Note: the PDK is modified. The flow below ran on IHP SG13G2 with a modified .lib file, in which the cells' delays, pin capacitances and power were randomly rescaled. The results are therefore not those of the original IHP SG13G2. The other PDK files (.lef, .gds, wire RC) are unchanged.

### config.mk
export PLATFORM = ihp-sg13g2
export DESIGN_NAME = samsung_ir_rx
export DESIGN_NICKNAME = d
export VERILOG_FILES = /design/src/rtl/ir_pkg.sv /design/src/rtl/ir_input_filter.sv /design/src/rtl/samsung_ir_rx.sv
export SDC_FILE = /design/constraint.sdc
export NUM_CORES = 1
export LEC_CHECK = 0
export ABC_AREA = 0
export BUFFER_PORTS_ARGS = -buffer_cell sg13g2_buf_4
export CAP_MARGIN = 0
export CORE_MARGIN = 25
export CORE_UTILIZATION = 59
export DETAILED_ROUTE_END_ITERATION = 10
export LIB_FILES = /design/modified/sg13g2_stdcell_typ_1p20V_25C.lib
export PLACE_DENSITY_LB_ADDON = 0.08
export SLEW_MARGIN = 10
export SYNTH_ARGS = -nofsm -noshare
export SYNTH_HDL_FRONTEND = slang
export SYNTH_SLANG_ARGS = --single-unit
### constraint.sdc
create_clock -name clk25 -period 4.3 [get_ports clk25]
set_input_delay 0.86 -clock clk25 [delete_from_list [all_inputs] [get_ports clk25]]
set_output_delay 0.86 -clock clk25 [all_outputs]
set_load 0.1 [all_outputs]
### src/rtl/ir_pkg.sv
// Shared types and constants for the Samsung IR receiver and the command logic it feeds.
// All windows are in timing ticks and inclusive.
package ir_pkg;

  typedef enum logic [2:0] {
    StIdle,
    StLeadMark,
    StLeadSpace,
    StBitMark,
    StBitSpace,
    StDone,
    StErr,
    StWaitIdle
  } ir_state_e;

  localparam logic [9:0] LEAD_MIN   = 10'd360;
  localparam logic [9:0] LEAD_MAX   = 10'd540;
  localparam logic [9:0] MARK_MIN   = 10'd30;
  localparam logic [9:0] MARK_MAX   = 10'd90;
  localparam logic [9:0] ZERO_MIN   = 10'd30;
  localparam logic [9:0] ZERO_MAX   = 10'd90;
  localparam logic [9:0] ONE_MIN    = 10'd130;
  localparam logic [9:0] ONE_MAX    = 10'd220;
  localparam logic [9:0] DUR_SAT    = 10'd1023;
  localparam logic [9:0] IDLE_TICKS = 10'd100;

  // Command words as delivered: customer in [15:0], data in [23:16], inverted data in [31:24].
  localparam logic [31:0] IR_POWER = 32'hFD020707;
  localparam logic [31:0] IR_UP    = 32'h9F600707;
  localparam logic [31:0] IR_DOWN  = 32'h9E610707;
  localparam logic [31:0] IR_LEFT  = 32'h9A650707;
  localparam logic [31:0] IR_RIGHT = 32'h9D620707;
  localparam logic [31:0] IR_ENTER = 32'h97680707;

  function automatic logic in_win(input logic [9:0] d, input logic [9:0] lo,
                                  input logic [9:0] hi);
    return (d >= lo) && (d <= hi);
  endfunction

endpackage

### src/rtl/ir_input_filter.sv
// Synchronizes the raw IR line and only accepts a new level once it has been stable for
// GLITCH_CLKS consecutive samples; fell/rose pulse on each accepted change.
module ir_input_filter #(
  parameter int unsigned GLITCH_CLKS = 16
) (
  input  logic clk25,
  input  logic rst,
  input  logic raw,
  output logic level,
  output logic fell,
  output logic rose
);

  localparam int unsigned CW = $clog2(GLITCH_CLKS) + 1;

  logic          sync1;
  logic          sync2;
  logic [CW-1:0] cnt;

  always_ff @(posedge clk25 or posedge rst) begin
    if (rst) begin
      sync1 <= 1'b1;
      sync2 <= 1'b1;
      level <= 1'b1;
      cnt   <= '0;
      fell  <= 1'b0;
      rose  <= 1'b0;
    end else begin
      sync1 <= raw;
      sync2 <= sync1;
      fell  <= 1'b0;
      rose  <= 1'b0;
      if (sync2 == level) begin
        cnt <= '0;
      end else if (cnt == CW'(GLITCH_CLKS - 1)) begin
        cnt   <= '0;
        level <= sync2;
        fell  <= ~sync2;
        rose  <= sync2;
      end else begin
        cnt <= cnt + 1'b1;
      end
    end
  end

endmodule

### src/rtl/samsung_ir_rx.sv
// Samsung IR frame receiver: measures filtered mark/space durations in ticks, assembles
// 32-bit words LSB first and hands validated words to the command logic via ready/ack.
module samsung_ir_rx
  import ir_pkg::*;
#(
  parameter int unsigned CLK_HZ      = 25000000,
  parameter int unsigned TICK_US     = 10,
  parameter int unsigned GLITCH_CLKS = 16,
  parameter int unsigned CHECK_DATA  = 1
) (
  input  logic        clk25,
  input  logic        rst,
  input  logic        enable,
  input  logic        ir_input,
  input  logic        ack,
  output logic        ready,
  output logic [31:0] command,
  output logic        frame_err,
  output logic        overrun
);

  localparam int unsigned PRE_TOP = CLK_HZ / 1000000 * TICK_US - 1;
  localparam int unsigned PRE_W   = (PRE_TOP > 0) ? $clog2(PRE_TOP + 1) : 1;

  logic level;
  logic fell;
  logic rose;

  ir_input_filter #(
    .GLITCH_CLKS(GLITCH_CLKS)
  ) u_filter (
    .clk25(clk25),
    .rst  (rst),
    .raw  (ir_input),
    .level(level),
    .fell (fell),
    .rose (rose)
  );

  logic [PRE_W-1:0] pre;
  logic             tick;

  assign tick = (pre == PRE_W'(PRE_TOP));

  always_ff @(posedge clk25 or posedge rst) begin
    if (rst) begin
      pre <= '0;
    end else if (tick) begin
      pre <= '0;
    end else begin
      pre <= pre + 1'b1;
    end
  end

  // dur_now includes a tick landing on the edge cycle, so a segment of N tick periods
  // measures exactly N regardless of the prescaler phase.
  logic [9:0] dur;
  logic [9:0] dur_now;

  assign dur_now = (tick && (dur != DUR_SAT)) ? dur + 10'd1 : dur;

  always_ff @(posedge clk25 or posedge rst) begin
    if (rst) begin
      dur <= '0;
    end else if (fell || rose) begin
      dur <= '0;
    end else begin
      dur <= dur_now;
    end
  end

  ir_state_e   state;
  logic [31:0] shift;
  logic [4:0]  bit_cnt;
  logic        timeout;
  logic        lead_ok;
  logic        mark_ok;
  logic        space_zero;
  logic        space_one;
  logic        chk_ok;

  assign timeout    = (dur_now == DUR_SAT);
  assign lead_ok    = in_win(dur_now, LEAD_MIN, LEAD_MAX);
  assign mark_ok    = in_win(dur_now, MARK_MIN, MARK_MAX);
  assign space_zero = in_win(dur_now, ZERO_MIN, ZERO_MAX);
  assign space_one  = in_win(dur_now, ONE_MIN, ONE_MAX);
  assign chk_ok     = (CHECK_DATA == 0) || (shift[31:24] == ~shift[23:16]);

  always_ff @(posedge clk25 or posedge rst) begin
    if (rst) begin
      state     <= StIdle;
      shift     <= '0;
      bit_cnt   <= '0;
      ready     <= 1'b0;
      command   <= '0;
      frame_err <= 1'b0;
      overrun   <= 1'b0;
    end else begin
      frame_err <= 1'b0;
      overrun   <= 1'b0;
      if (ready && ack) begin
        ready <= 1'b0;
      end
      if (!enable) begin
        state   <= StIdle;
        shift   <= '0;
        bit_cnt <= '0;
      end else begin
        unique case (state)
          StIdle: begin
            if (fell) state <= StLeadMark;
          end
          StLeadMark: begin
            if (rose) state <= lead_ok ? StLeadSpace : StErr;
            else if (fell || timeout) state <= StErr;
          end
          StLeadSpace: begin
            if (fell) begin
              state   <= lead_ok ? StBitMark : StErr;
              bit_cnt <= '0;
            end else if (rose || timeout) begin
              state <= StErr;
            end
          end
          StBitMark: begin
            if (rose) state <= mark_ok ? StBitSpace : StErr;
            else if (fell || timeout) state <= StErr;
          end
          StBitSpace: begin
            if (fell) begin
              if (space_zero || space_one) begin
                shift   <= {space_one, shift[31:1]};
                bit_cnt <= bit_cnt + 5'd1;
                state   <= (bit_cnt == 5'd31) ? StDone : StBitMark;
              end else begin
                state <= StErr;
              end
            end else if (rose || timeout) begin
              state <= StErr;
            end
          end
          StDone: begin
            // Overrun decision uses ready before any same-cycle ack takes effect.
            if (!chk_ok) begin
              frame_err <= 1'b1;
            end else if (ready) begin
              overrun <= 1'b1;
            end else begin
              command <= shift;
              ready   <= 1'b1;
            end
            state <= StWaitIdle;
          end
          StErr: begin
            frame_err <= 1'b1;
            state     <= StWaitIdle;
          end
          StWaitIdle: begin
            if (level && (dur_now >= IDLE_TICKS)) state <= StIdle;
          end
          default: state <= StIdle;
        endcase
      end
    end
  end

endmodule

### ihp-sg13g2_excerpts/config.mk
# Excerpt of ihp-sg13g2/config.mk
# A value set with ?= is a default, which the design's own settings replace.
export DONT_USE_CELLS += \
sg13g2_lgcp_1 \
sg13g2_sighold \
sg13g2_slgcp_1 \
sg13g2_dfrbp_2
export IO_PLACER_V ?= Metal2
export IO_PLACER_H ?= Metal3
export MIN_ROUTING_LAYER    ?= Metal2
export MAX_ROUTING_LAYER    ?= Metal5
### ihp-sg13g2_excerpts/tech.lef
# Excerpt of ihp-sg13g2/lef/sg13g2_tech.lef
LAYER Metal1
  TYPE ROUTING ;
  DIRECTION HORIZONTAL ;
  PITCH 0.42 ;
  WIDTH 0.16 ;
END Metal1
LAYER Metal2
  TYPE ROUTING ;
  DIRECTION VERTICAL ;
  PITCH 0.48 ;
  WIDTH 0.20 ;
END Metal2
LAYER Metal3
  TYPE ROUTING ;
  DIRECTION HORIZONTAL ;
  PITCH 0.42 ;
  WIDTH 0.20 ;
END Metal3
LAYER Metal4
  TYPE ROUTING ;
  DIRECTION VERTICAL ;
  PITCH 0.48 ;
  WIDTH 0.20 ;
END Metal4
LAYER Metal5
  TYPE ROUTING ;
  DIRECTION HORIZONTAL ;
  PITCH 0.42 ;
  WIDTH 0.20 ;
END Metal5
# Excerpt of ihp-sg13g2/lef/sg13g2_stdcell.lef
SITE CoreSite
  CLASS CORE ;
  SIZE 0.48 BY 3.78 ;
END CoreSite
### ihp-sg13g2_excerpts/setRC.tcl
# Excerpt of ihp-sg13g2/setRC.tcl
# kohm/um and pF/um, for estimates until the routed wires are extracted.
set_layer_rc -layer Metal2 -resistance 2.53519E-03 -capacitance 1.69121E-04
set_layer_rc -layer Metal3 -resistance 1.54329E-03 -capacitance 1.82832E-04
set_layer_rc -layer Metal4 -resistance 6.31424E-04 -capacitance 1.66454E-04
set_layer_rc -layer Metal5 -resistance 6.84051E-04 -capacitance 8.57431E-05
set_wire_rc -signal -resistance 2.07259E-03 -capacitance 1.73072E-04
set_wire_rc -clock -resistance 2.48603E-03 -capacitance 1.44812E-04
### ihp-sg13g2_excerpts/modified/cells.lib
/* modified .lib (not the original values) */
/* Excerpt of the modified library that the flow read. It holds, for a selection of cell families,
   the type with the most total area after synthesis (run 1). Some cells of the worst setup path
   after synthesis (run 1) are included. Some of that path's arcs have their delay table, with only
   the index points near the path's slews and loads. Where several tables fit an arc's edges, the
   slowest sets its delay; tables that set no delay on this path are left out. The other tables are
   samples, cut to their first index points. Everything else is left out. */
/* /design/modified/sg13g2_stdcell_typ_1p20V_25C.lib (modified) */
library (sg13g2_stdcell_typ_1p20V_25C) {
  delay_model : table_lookup;
  capacitive_load_unit (1,pf);
  leakage_power_unit : "1pW";
  time_unit : "1ns";
  voltage_unit : "1V";
  nom_voltage : 1.2;
  power_lut_template (POWER_7x7ds1) {
    variable_1 : input_transition_time;
    variable_2 : total_output_net_capacitance;
  }
  lu_table_template (TIMING_DELAY_7x7ds1) {
    variable_1 : input_net_transition;
    variable_2 : total_output_net_capacitance;
  }
  power_lut_template (passive_POWER_7x1ds1) {
    variable_1 : input_transition_time;
  }
  cell (sg13g2_a21oi_1) {
    area : 9.072;
    cell_leakage_power : 144.241;
    pin (Y) {
      direction : "output";
      function : "!((A1*A2)+B1)";
      timing () {
        related_pin : "A1";
        timing_sense : negative_unate;
        timing_type : combinational;
        cell_rise (TIMING_DELAY_7x7ds1) {
          index_1 ("0.0186, 0.0966");
          index_2 ("0.001, 0.0234");
          values ( \
            "0.0478484, 0.182277", \
            "0.0741008, 0.215385" \
          );
        }
      }
    }
    pin (A1) {
      direction : "input";
      capacitance : 0.00280295;
    }
    pin (A2) {
      direction : "input";
      capacitance : 0.00283603;
    }
    pin (B1) {
      direction : "input";
      capacitance : 0.00267681;
    }
  }
  cell (sg13g2_and2_1) {
    area : 9.072;
    cell_leakage_power : 151.371;
    pin (X) {
      direction : "output";
      function : "(A*B)";
      timing () {
        related_pin : "A";
        timing_sense : positive_unate;
        timing_type : combinational;
        cell_rise (TIMING_DELAY_7x7ds1) {
          index_1 ("0.0186, 0.0966");
          index_2 ("0.001, 0.0234, 0.039");
          values ( \
            "0.0709383, 0.144538, 0.1913", \
            "0.105381, 0.180022, 0.226703" \
          );
        }
      }
    }
    pin (A) {
      direction : "input";
      capacitance : 0.00165266;
    }
    pin (B) {
      direction : "input";
      capacitance : 0.00164848;
    }
  }
  cell (sg13g2_buf_1) {
    area : 7.2576;
    pin (X) {
      direction : "output";
      function : "A";
      timing () {
        related_pin : "A";
        timing_sense : positive_unate;
        timing_type : combinational;
        cell_rise (TIMING_DELAY_7x7ds1) {
          index_1 ("0.0186, 0.0966, 0.174");
          index_2 ("0.001, 0.0234");
          values ( \
            "0.0899586, 0.20872", \
            "0.150183, 0.270103", \
            "0.187856, 0.30911" \
          );
        }
      }
    }
    pin (A) {
      direction : "input";
      capacitance : 0.00187861;
    }
  }
  cell (sg13g2_buf_8) {
    area : 23.5872;
    cell_leakage_power : 1593.19;
    pin (X) {
      direction : "output";
      function : "A";
    }
    pin (A) {
      direction : "input";
      capacitance : 0.0071096;
    }
  }
  cell (sg13g2_dfrbpq_1) {
    area : 48.9888;
    cell_leakage_power : 684.091;
    pin (Q) {
      direction : "output";
      function : "IQ";
      timing () {
        related_pin : "CLK";
        timing_sense : non_unate;
        timing_type : rising_edge;
        cell_rise (TIMING_DELAY_7x7ds1) {
          index_1 ("0.0186, 0.0966, 0.174");
          index_2 ("0.001, 0.0234, 0.039");
          values ( \
            "0.214147, 0.303532, 0.362875", \
            "0.26562, 0.355792, 0.415294", \
            "0.300786, 0.390793, 0.450279" \
          );
        }
      }
    }
    pin (CLK) {
      direction : "input";
      capacitance : 0.00202187;
      internal_power () {
        rise_power (passive_POWER_7x1ds1) {
          index_1 ("0.0186, 0.0966");
          values ( \
            "0.0107154, 0.0103407" \
          );
        }
      }
    }
    pin (D) {
      direction : "input";
      capacitance : 0.00103632;
    }
    pin (RESET_B) {
      direction : "input";
      capacitance : 0.00371326;
    }
    ff (IQ,IQN) {
      clear : "RESET_B'";
      clocked_on : "CLK";
      next_state : "D";
    }
  }
  cell (sg13g2_inv_1) {
    area : 5.4432;
    cell_leakage_power : 91.3546;
    pin (Y) {
      direction : "output";
      function : "!(A)";
      timing () {
        related_pin : "A";
        timing_sense : negative_unate;
        timing_type : combinational;
        cell_rise (TIMING_DELAY_7x7ds1) {
          index_1 ("0.0186, 0.0966");
          index_2 ("0.001, 0.0234, 0.039");
          values ( \
            "0.0388673, 0.160455, 0.242179", \
            "0.0752851, 0.240746, 0.325726" \
          );
        }
      }
    }
    pin (A) {
      direction : "input";
      capacitance : 0.00240866;
    }
  }
  cell (sg13g2_mux2_1) {
    area : 18.144;
    cell_leakage_power : 485.288;
    pin (X) {
      direction : "output";
      function : "(!S*A0)+(S*A1)";
      timing () {
        related_pin : "S";
        timing_sense : negative_unate;
        timing_type : combinational;
        when : "(A0 * !A1)";
        cell_fall (TIMING_DELAY_7x7ds1) {
          index_1 ("0.0966, 0.174");
          index_2 ("0.001, 0.0234, 0.039");
          values ( \
            "0.178872, 0.247517, 0.285216", \
            "0.200997, 0.269519, 0.307373" \
          );
        }
      }
      internal_power () {
        related_pin : "S";
        rise_power (POWER_7x7ds1) {
          index_1 ("0.0186, 0.0966, 0.174");
          index_2 ("0.001, 0.0234");
          values ( \
            "0.0119813, 0.0124837", \
            "0.0118608, 0.0123377", \
            "0.0118196, 0.012203" \
          );
        }
      }
    }
    pin (A0) {
      direction : "input";
      capacitance : 0.00191858;
    }
    pin (A1) {
      direction : "input";
      capacitance : 0.00199038;
    }
    pin (S) {
      direction : "input";
      capacitance : 0.00348471;
    }
  }
  cell (sg13g2_nand2_1) {
    area : 7.2576;
    pin (Y) {
      direction : "output";
      function : "!(A*B)";
      timing () {
        related_pin : "A";
        timing_sense : negative_unate;
        timing_type : combinational;
        cell_fall (TIMING_DELAY_7x7ds1) {
          index_1 ("0.174, 0.3294, 0.6408");
          index_2 ("0.001, 0.0234");
          values ( \
            "0.104579, 0.319905", \
            "0.132501, 0.408876", \
            "0.172098, 0.540163" \
          );
        }
      }
      timing () {
        related_pin : "B";
        timing_sense : negative_unate;
        timing_type : combinational;
        cell_fall (TIMING_DELAY_7x7ds1) {
          index_1 ("0.0966, 0.174");
          index_2 ("0.001, 0.0234");
          values ( \
            "0.0949141, 0.262445", \
            "0.117614, 0.312211" \
          );
        }
      }
    }
    pin (A) {
      direction : "input";
      capacitance : 0.00227988;
    }
    pin (B) {
      direction : "input";
      capacitance : 0.00235271;
    }
  }
  cell (sg13g2_nand3_1) {
    area : 9.072;
    cell_leakage_power : 177.857;
    pin (Y) {
      direction : "output";
      function : "!(A*B*C)";
    }
    pin (A) {
      direction : "input";
      capacitance : 0.00227502;
    }
    pin (B) {
      direction : "input";
      capacitance : 0.0023775;
    }
    pin (C) {
      direction : "input";
      capacitance : 0.00235354;
    }
  }
  cell (sg13g2_nor2_1) {
    area : 7.2576;
    cell_leakage_power : 109.459;
    pin (Y) {
      direction : "output";
      function : "!(A+B)";
    }
    pin (A) {
      direction : "input";
      capacitance : 0.00203726;
    }
    pin (B) {
      direction : "input";
      capacitance : 0.00195577;
    }
  }
  cell (sg13g2_nor3_1) {
    area : 9.072;
    pin (Y) {
      direction : "output";
      function : "!(A+B+C)";
      timing () {
        related_pin : "C";
        timing_sense : negative_unate;
        timing_type : combinational;
        cell_rise (TIMING_DELAY_7x7ds1) {
          index_1 ("0.0966, 0.174, 0.3294");
          index_2 ("0.001, 0.0234");
          values ( \
            "0.126286, 0.450806", \
            "0.152308, 0.498722", \
            "0.188699, 0.593228" \
          );
        }
      }
    }
    pin (A) {
      direction : "input";
      capacitance : 0.00201736;
    }
    pin (B) {
      direction : "input";
      capacitance : 0.00202491;
    }
    pin (C) {
      direction : "input";
      capacitance : 0.00194217;
    }
  }
  cell (sg13g2_o21ai_1) {
    area : 9.072;
    cell_leakage_power : 215.288;
    pin (Y) {
      direction : "output";
      function : "!((A1+A2)*B1)";
      timing () {
        related_pin : "A1";
        timing_sense : negative_unate;
        timing_type : combinational;
        cell_rise (TIMING_DELAY_7x7ds1) {
          index_1 ("0.0186, 0.0966");
          index_2 ("0.001, 0.0234");
          values ( \
            "0.0842203, 0.28177", \
            "0.120139, 0.3226" \
          );
        }
      }
      internal_power () {
        related_pin : "B1";
        rise_power (POWER_7x7ds1) {
          index_1 ("0.0186, 0.0966");
          index_2 ("0.001, 0.0234, 0.039");
          values ( \
            "0.00277909, 0.00362184, 0.00360933", \
            "0.00252741, 0.00323452, 0.00329847" \
          );
        }
      }
    }
    pin (A1) {
      direction : "input";
      capacitance : 0.00276467;
    }
    pin (A2) {
      direction : "input";
      capacitance : 0.00273929;
    }
    pin (B1) {
      direction : "input";
      capacitance : 0.0026319;
    }
  }
  cell (sg13g2_or2_1) {
    area : 9.072;
    cell_leakage_power : 238.982;
    pin (X) {
      direction : "output";
      function : "(A+B)";
      timing () {
        related_pin : "A";
        timing_sense : positive_unate;
        timing_type : combinational;
        cell_rise (TIMING_DELAY_7x7ds1) {
          index_1 ("0.0186, 0.0966");
          index_2 ("0.001, 0.0234, 0.039");
          values ( \
            "0.060876, 0.132128, 0.179036", \
            "0.101013, 0.17283, 0.219795" \
          );
        }
      }
    }
    pin (A) {
      direction : "input";
      capacitance : 0.00172812;
    }
    pin (B) {
      direction : "input";
      capacitance : 0.00160798;
    }
  }
  cell (sg13g2_xor2_1) {
    area : 14.5152;
    cell_leakage_power : 428.775;
    pin (X) {
      direction : "output";
      function : "(A^B)";
      timing () {
        related_pin : "A";
        timing_sense : non_unate;
        timing_type : combinational;
        cell_rise (TIMING_DELAY_7x7ds1) {
          index_1 ("0.0186, 0.0966");
          index_2 ("0.001, 0.0234, 0.039");
          values ( \
            "0.073995, 0.24024, 0.354102", \
            "0.110048, 0.281946, 0.396178" \
          );
        }
      }
    }
    pin (A) {
      direction : "input";
      capacitance : 0.00574527;
    }
    pin (B) {
      direction : "input";
      capacitance : 0.00513561;
    }
  }
}
# results with the modified .lib
* Word level (Yosys, flattened, before mapping)
Cells that the tools add are included.
** Storage, ports and cells
- Logic and storage cells :: 115
- Output and inout port bits :: 35
- Flip-flop bits (word level) :: 103
- Input bits :: 5
** Cells by class
- Muxes and demuxes :: 45
- Order comparisons :: 7
- Add/subtract/negate cells :: 4
- Reductions and logical operators :: 17
- Bitwise gates (word level) :: 4
- Equal/unequal tests :: 23
** Operators by type and width (count)
- $mux W32 :: 4
- $mux W3 :: 13
- $mux W5 :: 6
- $pmux W3 S7 :: 1
- $mux W10 :: 2
- $mux W1 :: 15
- $eq A3 B3 Y1 const B :: 4
- $add A10 B1 Y10 const B :: 1
- $add A5 B1 Y5 const B :: 2
- $eq A10 B10 Y1 const B :: 1
- $ge A10 B5 Y1 const B :: 1
- $ge A10 B7 Y1 const B :: 1
- $ge A10 B8 Y1 const B :: 1
- $ge A10 B9 Y1 const B :: 1
- $le A10 B10 Y1 const B :: 1
- $le A10 B7 Y1 const B :: 1
- $le A10 B8 Y1 const B :: 1
- $ne A10 B10 Y1 const B :: 1
- $pmux W5 S2 :: 1
- $ne A3 B2 Y1 const B :: 3
- $add A8 B1 Y8 const B :: 1
- $eq A8 B8 Y1 :: 1
- $eq A8 B8 Y1 const B :: 1
- $mux W8 :: 1
- other kinds (19) :: 35

* Longest topological paths before layout
Gate-level depths: netlist (run 1).
- Depth in word-level cells :: 10
- Gate-level depth with buffers :: 12
- Mapped depth without buffers :: 8

* Hierarchy
Synthesis (run 1) repeated with hierarchy kept, for this count alone.
** Unflattened totals
- Cell total of the unflattened synthesis :: 530
- Area total of the unflattened synthesis :: 9657.7 µm²
** Modules (own cells, without submodules)
- samsung_ir_rx :: times used 1, cells an instance 500, area each 8966.4 µm², sequential area each 4556.0 µm²
- ir_input_filter :: times used 1, cells an instance 30, area each 691.3 µm², sequential area each 489.9 µm²

* Worst setup path before layout (run 1)
OpenSTA, ideal clock, no wires.
- Path kind :: input to register
- Start :: input enable
- End :: register command[0]
- Path slack :: 1.836 ns
- Stages on the path :: 8
- Data required time :: 4.125 ns
- Path buffers :: 3
- Arrival time :: 2.288 ns
- Library setup time :: 0.175 ns
- Cell sequence :: buf_1 -> nand2_1 -> nor3_1 -> nand2_1 -> nor2_1 -> buf_1 -> buf_2 -> mux2_1
** On the way
- Longest elaborated chain between the ends :: 1
** RTL lines
- from (decl) :: line samsung_ir_rx.sv:13 : input logic enable,
- $reduce_and A4 Y1 (no source line)
- to (signal assigned) :: line samsung_ir_rx.sv:149 : command <= shift;
- to (decl) :: line samsung_ir_rx.sv:17 : output logic [31:0] command,
No other way between the ends.
A chain may end at the register's enable or synchronous reset.

* Worst setup path after layout (run 1)
- Start :: register pre[0]
- End :: register shift[6]
** On the way
- Longest elaborated chain between the ends :: 8
- Elaborated cells on any way between the ends :: 12
- Classes of those cells :: order compare: 4; eq/ne: 2; mux: 1; reduce/logical: 5
** RTL lines
- from (decl) :: line samsung_ir_rx.sv:40 : logic [PRE_W-1:0] pre;
- from (signal assigned) :: line samsung_ir_rx.sv:51 : pre <= pre + 1'b1;
- $eq A8 B8 Y1 * :: line samsung_ir_rx.sv:43 : assign tick = (pre == PRE_W'(PRE_TOP));
- $logic_and A1 B1 Y1 * :: line samsung_ir_rx.sv:60 : assign dur_now = (tick && (dur != DUR_SAT)) ? dur + 10'd1 : dur;
- $mux W10 * :: line samsung_ir_rx.sv:60
- $ge A10 B5 Y1, or another cell as far along :: line ir_pkg.sv:37 : return (d >= lo) && (d <= hi);
- $logic_and A1 B1 Y1 :: line ir_pkg.sv:37
- $logic_or A1 B1 Y1 * :: line samsung_ir_rx.sv:131 : if (space_zero || space_one) begin
- $ne A2 B1 Y1 (no source line) *
- $reduce_and A3 Y1 (no source line) *
- to (signal assigned) :: line samsung_ir_rx.sv:132 : shift <= {space_one, shift[31:1]};
- to (decl) :: line samsung_ir_rx.sv:73 : logic [31:0] shift;
Mark *: on every way between the ends. The rest lies on a longest branch, timed or not.

* Use of the excerpt's cells after synthesis (run 1)
** Cells by type
- dfrbpq_1 :: count 103, area 5045.8 µm²
- mux2_1 :: count 32, area 580.6 µm²
- o21ai_1 :: count 49, area 444.5 µm²
- nand3_1 :: count 47, area 426.4 µm²
- nand2_1 :: count 54, area 391.9 µm²
- nor2_1 :: count 35, area 254.0 µm²
- xor2_1 :: count 15, area 217.7 µm²
- a21oi_1 :: count 20, area 181.4 µm²
- buf_8 :: count 7, area 165.1 µm²
- buf_1 :: count 16, area 116.1 µm²
- inv_1 :: count 20, area 108.9 µm²
- nor3_1 :: count 10, area 90.7 µm²
- and2_1 :: count 9, area 81.6 µm²
- or2_1 :: count 5, area 45.4 µm²
- other types (19) :: count 75, area 910.8 µm²
- total :: count 497, area 9061.0 µm²

* Worst setup path after synthesis (run 1), arc by arc
OpenSTA, ideal clock, no wires.
** Launch
- Path kind :: input to register
- Input arrival :: 0.8600 ns
** Arcs
- buf_1 :: pins A->X, edge in and out rise->rise, input transition 0.0000 ns, load capacitance 0.0115 pF, cell delay 0.1310 ns
- nand2_1 :: pins B->Y, edge in and out rise->fall, input transition 0.1012 ns, load capacitance 0.0071 pF, cell delay 0.1422 ns
- nor3_1 :: pins C->Y, edge in and out fall->rise, input transition 0.1030 ns, load capacitance 0.0056 pF, cell delay 0.1957 ns
- nand2_1 :: pins A->Y, edge in and out rise->fall, input transition 0.1897 ns, load capacitance 0.0045 pF, cell delay 0.1419 ns
- nor2_1 :: pins B->Y, edge in and out fall->rise, input transition 0.1067 ns, load capacitance 0.0019 pF, cell delay 0.1041 ns
- buf_1 :: pins A->X, edge in and out rise->rise, input transition 0.1371 ns, load capacitance 0.0137 pF, cell delay 0.2381 ns
- buf_2 :: pins A->X, edge in and out rise->rise, input transition 0.1226 ns, load capacitance 0.0352 pF, cell delay 0.2808 ns
- mux2_1 :: pins S->X, edge in and out rise->fall, input transition 0.1508 ns, load capacitance 0.0010 pF, cell delay 0.1945 ns
** End of the path
- Arrival time :: 2.2883 ns
- Data required time :: 4.1246 ns
- Path slack :: 1.8363 ns

# results with the modified .lib
==> metrics.yaml, run 1 <==
run_status:
  outcome: "finished with violations"
  failed_checks: "max-fanout violations"
timing:
  fin_crit_ns: 3.10
  drv_fanout: 1
  grt_setup_unrepaired: "no"
  clock-skew-final_ns: 0.00739
  worst_pin_slew_ns: 0.517
  fmax_mhz: 323
  finalCritPeriodShare_pct: 72.1
  tns_ns: 0
  max-slew-margin-rel_pct: 79.4
  setup_viol: 0
  final-hold-violation-count: 0
  finalMaxSlewViolations: 0
  fin_ws_ns: 1.20
die:
  rows: 32
  die_y_um: 174
  ioPinCount: 40
  taps: 0
  core-area_um2: 14900
  fp.dieW_um: 174
  start_util_pct: 60.7
  die-area_um2: 30200
critical_path:
  arrival_ns: 3.53
  required_ns: 4.73
  cp-start-kind: "flop"
  regToRegSetupSlack_ns: 1.20
  critPathKind: "flop to flop"
  cp-end-kind: "flop"
  cp_max_fo: 8
yosys:
  synth_cell_type_count: 33
  synth_xor_xnor_area_share_pct: 3.68
  yosysWarnings: 1
  syn-cell-area_um2: 9060
  synth_largest_area_cell: "dfrbpq_1"
  synthSimpleGateAreaFrac_pct: 19.9
  yosys_register_bits: 103
  netlist_instances: 497
  synth_comb_area_leader: "simple AND/OR/NAND/NOR gates"
  synth_area_per_cell_um2: 18.2
  syn-num-nets: 502
  synth_top_area_share_pct: 55.7
  muxShareOfSynthArea_pct: 6.41
  ys_seq_area_share_pct: 55.7
  synth_area_leaders: "dfrbpq_1, mux2_1, o21ai_1"
  synth_compound_area_share_pct: 8.11
final_layout:
  fin_cells: 568
  utilization_pct: 66.9
  area_growth_pct: 10.1
  drive_above_1_share_pct: 12.5
  antennaDiodeCount: 0
  final_nets: 566
  nFillCells: 690
flow_run:
  max-cap-violations: 0
route:
  ant_nets: 0
  firstDrtPassIters: 4
  routedWlPerCell_um: 24.4
  drc: 0
  finalWirelength_mm: 13.9
  detail_route.iter0.violations: 249
  via_per_inst: 6.45
  vias: 3665
clocking:
  post_cts_resized: 0
  cts.reportedPaths.clkPinSlew_ns: 0.07
  cts_setup_buffers: 0
  cts_root_buf: "buf_4"
  cts_buffer_depth: 2
  h-tree-depth: 4
  cts_made_buffers: 17
  cts_hold_buf: 0
  insertion_delay_ns: 0.62
  cts_tree: "done"
  cts_sinks: 103
global_route:
  grt_start_max_net_pins: 17
  grt_usage_pct: 6.39
  antenna_found_initial: 0
  grt_pass1_vias: 3738
  overflow: 0
  grt_pass1_wl_mm: 23.1
power:
  max-vdd-ir-drop_uv: 3310
  p_total_mw: 1.76
  leakage_nw: 767
  power.density_nw_per_um2: 176
min_path:
  min_path_type: "flop to flop"
place:
  io_buffers: 39
  pre_cts_ws_ns: 1.11
  post-dp-hpwl_mm: 10.6
  gp_congestion: 0.483
  dp_cells: 542
-- kinds of logic (layout without fill, tap and decap cells) --
logic type | after synthesis | in the layout
buf+inv | 60 | 131
flops | 103 | 103
xor+xnor | 23 | 23
mux | 32 | 32
compound gates | 77 | 77
simple gates | 202 | 202
-- registers in the layout, indices dropped and copies added, names as in the netlist, 3 cells and up --
| name | flops |
|---|---|
| dur | 10 |
| command | 32 |
| u_filter.cnt | 5 |
| shift | 32 |
| pre | 8 |
| state | 3 |
| bit_cnt | 5 |
-- layout by cell type, fill, tap and decap left out --
cell / netlist / final
a21oi_1: 20 / 20
a21oi_2: 1 / 1
a221oi_1: 5 / 5
a22oi_1: 2 / 2
and2_1: 9 / 9
and3_1: 6 / 6
and4_1: 2 / 2
buf_1: 16 / 46
buf_2: 13 / 9
buf_4: 4 / 40
buf_8: 7 / 16
dfrbpq_1: 103 / 103
inv_1: 20 / 20
mux2_1: 32 / 32
nand2_1: 54 / 54
nand2_2: 1 / 1
nand2b_1: 4 / 4
nand3_1: 47 / 47
nand3b_1: 5 / 5
nand4_1: 11 / 11
nor2_1: 35 / 35
nor2_2: 1 / 1
nor2b_1: 1 / 1
nor2b_2: 1 / 1
nor3_1: 10 / 10
nor4_1: 4 / 4
nor4_2: 2 / 2
o21ai_1: 49 / 49
or2_1: 5 / 5
or3_1: 2 / 2
or4_1: 2 / 2
xnor2_1: 8 / 8
xor2_1: 15 / 15
-- layout make-up --
class,count,area (um2),share of cell area [%]
repair buffers,85,900,9.02
inverters,20,109,1.09
multi-input cells,334,3450,34.6
clock buffers,26,474,4.75
flip-flops and latches,103,5050,50.6
-- Yosys cell counts --
master      n
or3_1       2
or4_1       2
and3_1      6
a21oi_2     1
buf_2      13
nand2_1    54
dfrbpq_1  103
a221oi_1    5
xor2_1     15
buf_4       4
a22oi_1     2
nor3_1     10
nand2_2     1
buf_8       7
nor2_1     35
mux2_1     32
or2_1       5
nor4_1      4
nor2b_2     1
nand2b_1    4
and4_1      2
buf_1      16
a21oi_1    20
inv_1      20
o21ai_1    49
nor4_2      2
nor2_2      1
and2_1      9
xnor2_1     8
nand3_1    47
nand4_1    11
nand3b_1    5
nor2b_1     1
-- where the power goes --
| group | switching, mW | internal [mW] |
|---|---|---|
| Clock | 0.196 | 0.301 |
| Sequential | 0.00164 | 1.24 |
| Combinational | 0.0141 | 0.00615 |
-- through the flow --
step           cell area (um2)  hold WS [ns]
4_1_cts                   9980         0.290
2_1_floorplan             9060         0.252
3_5_place_dp              9500         0.262
6_report                  9980         0.287
5_1_grt                   9980         0.302
3_3_place_gp              9500         0.259
-- path summary, 6_finish.rpt --
| kind | startpoint | end | cells after the start |
|---|---|---|---|
| worst max register to register | pre[0]$_DFF_PP0_ | shift[6]$_DFFE_PP0P_ | 10 |
| min in group asynchronous | rst | frame_err$_DFF_PP0_ | 2 |
| worst max-delay path | pre[0]$_DFF_PP0_ | shift[6]$_DFFE_PP0P_ | 10 |
| max in group asynchronous | rst | command[17]$_DFFE_PP0P_ | 5 |
| worst min register to register | u_filter.sync1$_DFF_PP1_ | u_filter.sync2$_DFF_PP1_ | 0 |
| worst min-delay path | u_filter.sync1$_DFF_PP1_ | u_filter.sync2$_DFF_PP1_ | 0 |
-- worst max-delay path, stage by stage, from the launching register on --
cell and delay, ns:
dfrbpq_1 0.37, and4_1 0.21, nand4_1 0.49, nor4_2 0.46, nand2_2 0.18, nand4_1 0.16
a21oi_2 0.16, and2_1 0.17, buf_1 0.23, buf_1 0.31, o21ai_1 0.18
-- metal layers --
metal | wire length, um | vias up | GRT usage (%)
Metal1 | - | 1928 | -
Metal2 | 7550 | 1646 | 16.4
Metal3 | 5960 | 91 | 9.84
Metal4 | 378 | 0 | 0
Metal5 | 0 | - | 0
Power figures use the tool's default switching activity.
==> run 2: changes to the inputs <==
CORE_UTILIZATION = 53   (was 59)
clock period = 2.7 ns   (was 4.3 ns; I/O delays follow)
# results with the modified .lib
==> run 2 against run 1 <==
Against the previous run:
- the run still ends with max-fanout violations unresolved
- die area grew 8.0%
- clock power increased by 57%
- worst hold slack worse by 0.16 ns
- via count up 0.74%
- critical path type unchanged
==> metrics.yaml, run 2 (synthesis gave the netlist of run 1 again) <==
route:
  ant_nets: 0  # unchanged
  drc: 0  # unchanged
  via_per_inst: 6.28  # was 6.45
  detail_route.iter0.violations: 232  # was 249
  finalWirelength_mm: 13.9  # about the same
  vias: 3692  # was 3665
  firstDrtPassIters: 4  # unchanged
  routedWlPerCell_um: 23.6  # was 24.4 um
critical_path:
  critPathKind: "flop to flop"  # unchanged
  crit_chain: "nor2b_2 > nand4_1 > buf_2 > nor4_2 > nand2_2 > nand4_1 > a21oi_2 > buf_2 > buf_1 > nand3_1 > o21ai_1"  # was and4_1 > nand4_1 > nor4_2 > nand2_2 > nand4_1 > a21oi_2 > and2_1 > buf_1 > buf_1 > o21ai_1
  cp-start-kind: "flop"  # unchanged
  cp-end-kind: "flop"  # unchanged
  cp_max_fo: 8  # unchanged
  slowest_delay_ns: 0.31  # was 0.49 ns
  reg2regPathDepth: 11  # was 10
  cp-endpoint: "shift[24]$_DFFE_PP0P_"  # was shift[6]$_DFFE_PP0P_
  required_ns: 3.15  # was 4.73 ns
  r2r-start: "pre[6]$_DFF_PP0_"  # was pre[0]$_DFF_PP0_
  worstPathBufferInverterCount: 3  # was 2
  crit_start: "pre[6]$_DFF_PP0_"  # was pre[0]$_DFF_PP0_
  crit_cells: 11  # was 10
  crit_slowest_cell: "nor4_2"  # was nand4_1
  arrival_ns: 2.98  # was 3.53 ns
  critPathTopFamily: "simple AND/OR/NAND/NOR gates"  # unchanged
  regToRegSetupSlack_ns: 0.17  # was 1.20 ns
  worst_r2r_endpoint: "shift[24]$_DFFE_PP0P_"  # was shift[6]$_DFFE_PP0P_
die:
  fp.dieW_um: 181  # was 174 um
  ioPinCount: 40  # unchanged
  rows: 34  # was 32
  die_y_um: 181  # was 174 um
  core-area_um2: 16700  # was 14900 um2
  die-area_um2: 32700  # was 30200 um2
  taps: 0  # unchanged
  start_util_pct: 54.2  # was 60.7%
power:
  p_clk_share_pct: 28.0  # was 28.3%
  leakage_nw: 999  # was 767 nW
  combinationalPowerShare_pct: 1.2  # about the same
  max-vdd-ir-drop_uv: 6850  # was 3310 uV
  netSwitchingFraction_pct: 11.7  # was 12.0%
  power.internal_mw: 2.46  # was 1.55 mW
  power_switching_mw: 0.328  # was 0.212 mW
  pwr-share-seq_pct: 70.8  # was 70.6%
  power.density_nw_per_um2: 274  # was 176 nW/um2
timing:
  finalMaxSlewViolations: 0  # unchanged
  final-hold-violation-count: 0  # unchanged
  setup_viol: 0  # unchanged
  grt_setup_unrepaired: "yes"  # was no
  max-slew-margin-rel_pct: 81.4  # was 79.4%
  clock-skew-final_ns: 0.0150  # was 0.00739 ns
  drv_fanout: 1  # unchanged
  fin_ws_ns: 0.170  # was 1.20 ns
  fmax_mhz: 395  # was 323 MHz
  finalCritPeriodShare_pct: 93.7  # was 72.1%
  worst_pin_slew_ns: 0.466  # was 0.517 ns
  fin_crit_ns: 2.53  # was 3.10 ns
run_status:
  outcome: "finished with violations"  # unchanged
  failed_checks: "max-fanout violations"  # unchanged
place:
  pre_cts_ws_ns: 0.00108  # was 1.11 ns
  gp_congestion: 0.478  # was 0.483
  placed_area_um2: 9630  # was 9500 um2
  io_buffers: 39  # unchanged
  post-dp-hpwl_mm: 10.6  # about the same
clocking:
  cts_made_buffers: 17  # unchanged
  cts_root_buf: "buf_4"  # unchanged
  h-tree-depth: 4  # unchanged
  insertion_delay_ns: 0.62  # about the same
  cts_tree: "done"  # unchanged
  cts_buffer_depth: 2  # unchanged
  cts.reportedPaths.clkPinSlew_ns: 0.07  # about the same
  cts_sinks: 103  # unchanged
flow_run:
  max-cap-violations: 0  # unchanged
global_route:
  grt_pass1_wl_mm: 23.2  # was 23.1 mm
  grt_usage_pct: 5.93  # was 6.39%
  grt_start_max_net_pins: 17  # unchanged
  grt_pass1_vias: 3831  # was 3738
  overflow: 0  # unchanged
  antenna_found_initial: 0  # unchanged
final_layout:
  fin_area_um2: 10200  # was 9980 um2
  antennaDiodeCount: 0  # unchanged
  top_regs: "command x32, shift x32, dur x10"  # unchanged
  final_common_cell: "dfrbpq_1"  # unchanged
  mostFrequentLayoutCells: "dfrbpq_1, nand2_1, buf_1"  # was dfrbpq_1, nand2_1, o21ai_1
  final_nets: 586  # was 566
  drive_above_1_share_pct: 15.0  # was 12.5%
  area_growth_pct: 12.4  # was 10.1%
min_path:
  min_path_type: "input port to flop"  # was flop to flop
  holdPathStages: 2  # was 0
==> run 2: cell types whose count changed in the layout (fill, tap and decap cells not counted) <==
cell    delta
buf_2     +13
buf_1      +5
buf_8      +2
inv_1      -1
inv_2      +1
nor2_1     -1
nor2_2     +1
==> run 2: power groups by stage <==
stage               combinational, mW  clock (mW)  sequential, mW
floorplan                      0.0184           0            2.02
global placement               0.0343           0            2.02
detailed placement             0.0352           0            2.02
CTS                            0.0355       0.810            1.98
global route                   0.0396       0.869            1.97
finish                         0.0344       0.781            1.98
==> run 2: worst min-delay path by stage <==
stage                             start                  endpoint  slack (ns)
2_1_floorplan  u_filter.sync1$_DFF_PP1_  u_filter.sync2$_DFF_PP1_        0.25
3_3_place_gp   u_filter.sync1$_DFF_PP1_  u_filter.sync2$_DFF_PP1_        0.26
3_5_place_dp   u_filter.sync1$_DFF_PP1_  u_filter.sync2$_DFF_PP1_        0.26
4_1_cts                        ir_input  u_filter.sync1$_DFF_PP1_         0.1
5_1_grt                        ir_input  u_filter.sync1$_DFF_PP1_        0.06
6_report                       ir_input  u_filter.sync1$_DFF_PP1_        0.12
==> run 2: stage by stage <==
step	util [%]	power, mW	instances	hold WS [ns]	setup TNS [ns]
3_5_place_dp	57.6	2.06	557	0.265	0
3_3_place_gp	57.6	2.06	556	0.264	0
5_1_grt	60.9	2.88	588	0.0556	-0.00736
4_1_cts	60.5	2.82	585	0.0991	0
6_report	60.9	2.79	588	0.124	0
2_1_floorplan	-	2.04	497	0.252	0
==> run 2: area by class of cell <==
cell class                 count  area [um2]
multi-input combinational    334        3450
fill                         833        6530
sequential                   103        5050
inverter                      20         111
timing repair buffer         105        1100
clock buffer                  26         474
==> run 2: what timing repair did <==
| action | CTS | global route |
|---|---|---|
| resized for setup | 0 | 10 |
| pin swaps | 1 | 0 |
| hold buffers | 0 | 0 |
| setup endpoints to repair | 4 | 42 |
| setup buffers | 2 | 3 |
==> run 2: per-layer routing <==
| layer | global-route usage [%] | routed length [um] | up-vias |
|---|---|---|---|
| Metal5 | 0 | 0 | - |
| Metal2 | 14.9 | 7420 | 1647 |
| Metal4 | 0.0539 | 341 | 0 |
| Metal1 | - | - | 1956 |
| Metal3 | 9.39 | 6130 | 89 |
==> run 3: changes to the inputs <==
RECOVER_POWER = 25   (was unset)
SETUP_SLACK_MARGIN = 0.2   (was unset)
# results with the modified .lib
==> run 3 against run 2 <==
Against the previous run:
- the run still ends with max-fanout violations unresolved
- final cell count is 1.2% higher
- sequential share of layout area is 0.54 points lower
- sequential cell count stayed put
- power hardly changed
- via count is 0.60% higher
- non-clock buffer count is 7 higher
- combinational power is 1% lower
- global-route usage hardly changed
- clock skew hardly changed
- critical endpoint is now shift[3]$_DFFE_PP0P_
- count of clock-buffer cells in the layout stayed put
- critical path type unchanged
- largest cell class unchanged
- routed wire length is 0.96% higher
- worst hold slack better by 0.12 ns
==> metrics.yaml, run 3 (synthesis gave the netlist of run 1 again) <==
run_status:
  outcome: "finished with violations"  # unchanged
  failed_checks: "max-fanout violations"  # unchanged
critical_path:
  r2r-start: "pre[3]$_DFF_PP0_"  # was pre[6]$_DFF_PP0_
  cp_max_fo: 7  # was 8
  worstPathBufferInverterCount: 3  # unchanged
  worst_r2r_endpoint: "shift[3]$_DFFE_PP0P_"  # was shift[24]$_DFFE_PP0P_
  critPathKind: "flop to flop"  # unchanged
  regToRegSetupSlack_ns: 0.32  # was 0.17 ns
  arrival_ns: 2.81  # was 2.98 ns
  reg2regPathDepth: 10  # was 11
  critPathTopFamily: "simple AND/OR/NAND/NOR gates"  # unchanged
  slowest_delay_ns: 0.33  # was 0.31 ns
  cp-end-kind: "flop"  # unchanged
  cp-start-kind: "flop"  # unchanged
  required_ns: 3.13  # was 3.15 ns
  crit_chain: "and4_1 > nand4_1 > buf_2 > nand3_1 > nand4_1 > a21oi_2 > buf_8 > buf_2 > nand3_1 > o21ai_1"  # was nor2b_2 > nand4_1 > buf_2 > nor4_2 > nand2_2 > nand4_1 > a21oi_2 > buf_2 > buf_1 > nand3_1 > o21ai_1
  crit_slowest_cell: "dfrbpq_1"  # was nor4_2
min_path:
  holdPathEnd: "ready$_DFF_PP0_"  # was u_filter.sync1$_DFF_PP1_
  min_path_type: "input port to flop"  # unchanged
  holdPathStages: 3  # was 2
  worst_hold_startpoint: "ack"  # was ir_input
die:
  start_util_pct: 54.2  # unchanged
  fp.dieW_um: 181  # unchanged
  rows: 34  # unchanged
  die_y_um: 181  # unchanged
  core-area_um2: 16700  # unchanged
  taps: 0  # unchanged
  die-area_um2: 32700  # unchanged
  ioPinCount: 40  # unchanged
final_layout:
  drive_above_1_share_pct: 16.0  # was 15.0%
  regArea_um2: 5050  # about the same
  mostFrequentLayoutCells: "dfrbpq_1, nand2_1, buf_1"  # unchanged
  final_common_cell: "dfrbpq_1"  # unchanged
  final_nets: 593  # was 586
  area_growth_pct: 13.8  # was 12.4%
  top_regs: "command x32, shift x32, dur x10"  # unchanged
  multi_input_area_um2: 3470  # was 3450 um2
  fin_cells: 595  # was 588
  antennaDiodeCount: 0  # unchanged
  nFillCells: 829  # was 833
power:
  power.density_nw_per_um2: 271  # was 274 nW/um2
  max-vdd-ir-drop_uv: 7850  # was 6850 uV
  leakage_nw: 985  # was 999 nW
clocking:
  cts_made_buffers: 17  # unchanged
  cts_sinks: 103  # unchanged
  cts_buffer_depth: 2  # unchanged
  cts_root_buf: "buf_4"  # unchanged
  insertion_delay_ns: 0.62  # about the same
  cts_hold_buf: 0  # unchanged
  cts.reportedPaths.clkPinSlew_ns: 0.07  # about the same
  h-tree-depth: 4  # unchanged
  cts_tree: "done"  # unchanged
route:
  ant_nets: 0  # unchanged
  vias: 3714  # was 3692
  metal4_length_um: 299  # was 341 um
  detail_route.iter0.violations: 194  # was 232
  drc: 0  # unchanged
  firstDrtPassIters: 4  # unchanged
  via_per_inst: 6.24  # was 6.28
  routedWlPerCell_um: 23.6  # about the same
  finalWirelength_mm: 14.0  # was 13.9 mm
  wl_metal3_mm: 6.19  # was 6.13 mm
  drt-metal2-wl_mm: 7.53  # was 7.42 mm
global_route:
  grt_pass1_vias: 3840  # was 3831
  grt_start_max_net_pins: 17  # unchanged
  grt_pass1_wl_mm: 23.3  # was 23.2 mm
  grt_usage_pct: 5.94  # was 5.93%
  overflow: 0  # unchanged
  antenna_found_initial: 0  # unchanged
timing:
  grt_setup_unrepaired: "yes"  # unchanged
  finalMaxSlewViolations: 0  # unchanged
  finalCritPeriodShare_pct: 88.1  # was 93.7%
  fmax_mhz: 420  # was 395 MHz
  tns_ns: 0  # unchanged
  setup_viol: 0  # unchanged
  final-hold-violation-count: 0  # unchanged
  worst_pin_slew_ns: 0.367  # was 0.466 ns
  drv_fanout: 1  # unchanged
  fin_crit_ns: 2.38  # was 2.53 ns
  max-slew-margin-rel_pct: 85.4  # was 81.4%
  clock-skew-final_ns: 0.0152  # was 0.0150 ns
flow_run:
  max-cap-violations: 0  # unchanged
place:
  dp_cells: 557  # unchanged
  io_buffers: 39  # unchanged
  gp_congestion: 0.478  # unchanged
  post-dp-hpwl_mm: 10.6  # unchanged
run 3: stage by stage:
stage / cell area [um2] / hold WS, ns / utilization [%] / worst slack (ns) / power, mW
after detailed placement: 9630 / 0.265 / 57.6 / 0.00108 / 2.06
after floorplan: 9060 / 0.252 / - / 0.465 / 2.04
after global routing: 10300 / 0.181 / 61.7 / 0.176 / 2.88
after CTS: 10100 / 0.0991 / 60.7 / 0.194 / 2.82
final: 10300 / 0.246 / 61.7 / 0.321 / 2.79
after global placement: 9620 / 0.264 / 57.6 / 0.148 / 2.06
run 3: timing repair:
action | 4_1_cts | 5_1_grt
resized for setup | 6 | 20
pin swaps | 1 | 11
setup buffers | 2 | 10
hold endpoints to repair | 0 | 0
setup endpoints to repair | 37 | 70
run 3: area by class of cell:
cell class | count | area share (%)
sequential | 103 | 49.0
inverter | 20 | 1.06
clock buffer | 26 | 4.59
multi-input combinational | 334 | 33.7
timing repair buffer | 112 | 11.7
run 3: routing by layer:
layer / share of wire, % / track usage (%) / vias up
Metal5: 0 / 0 / -
Metal4: 2.1 / 0.0539 / 0
Metal3: 44 / 9.41 / 66
Metal2: 54 / 14.9 / 1674
Metal1: - / - / 1974
run 3: how the worst max path moves through the flow:
stage,startpoint,endpoint,slack (ns),cells past startpoint
after floorplan,pre[0]$_DFF_PP0_,bit_cnt[4]$_DFFE_PP0P_,0.46,11
after global placement,pre[6]$_DFF_PP0_,shift[21]$_DFFE_PP0P_,0.15,9
after detailed placement,pre[3]$_DFF_PP0_,shift[21]$_DFFE_PP0P_,0.001,9
after CTS,pre[6]$_DFF_PP0_,shift[21]$_DFFE_PP0P_,0.19,11
after global routing,pre[2]$_DFF_PP0_,shift[3]$_DFFE_PP0P_,0.18,10
final,pre[3]$_DFF_PP0_,shift[3]$_DFFE_PP0P_,0.32,10
run 3: worst min-delay path, stage by stage:
cell and delay [ns]:
buf_4 0.11, nand2b_1 0.11, o21ai_1 0.05
run 3: where the power goes:
| group | internal (mW) | switching, mW | total [mW] |
|---|---|---|---|
| logic | 0.00980 | 0.0240 | 0.0339 |
| clock network | 0.479 | 0.301 | 0.781 |
| registers | 1.98 | 0.00258 | 1.98 |
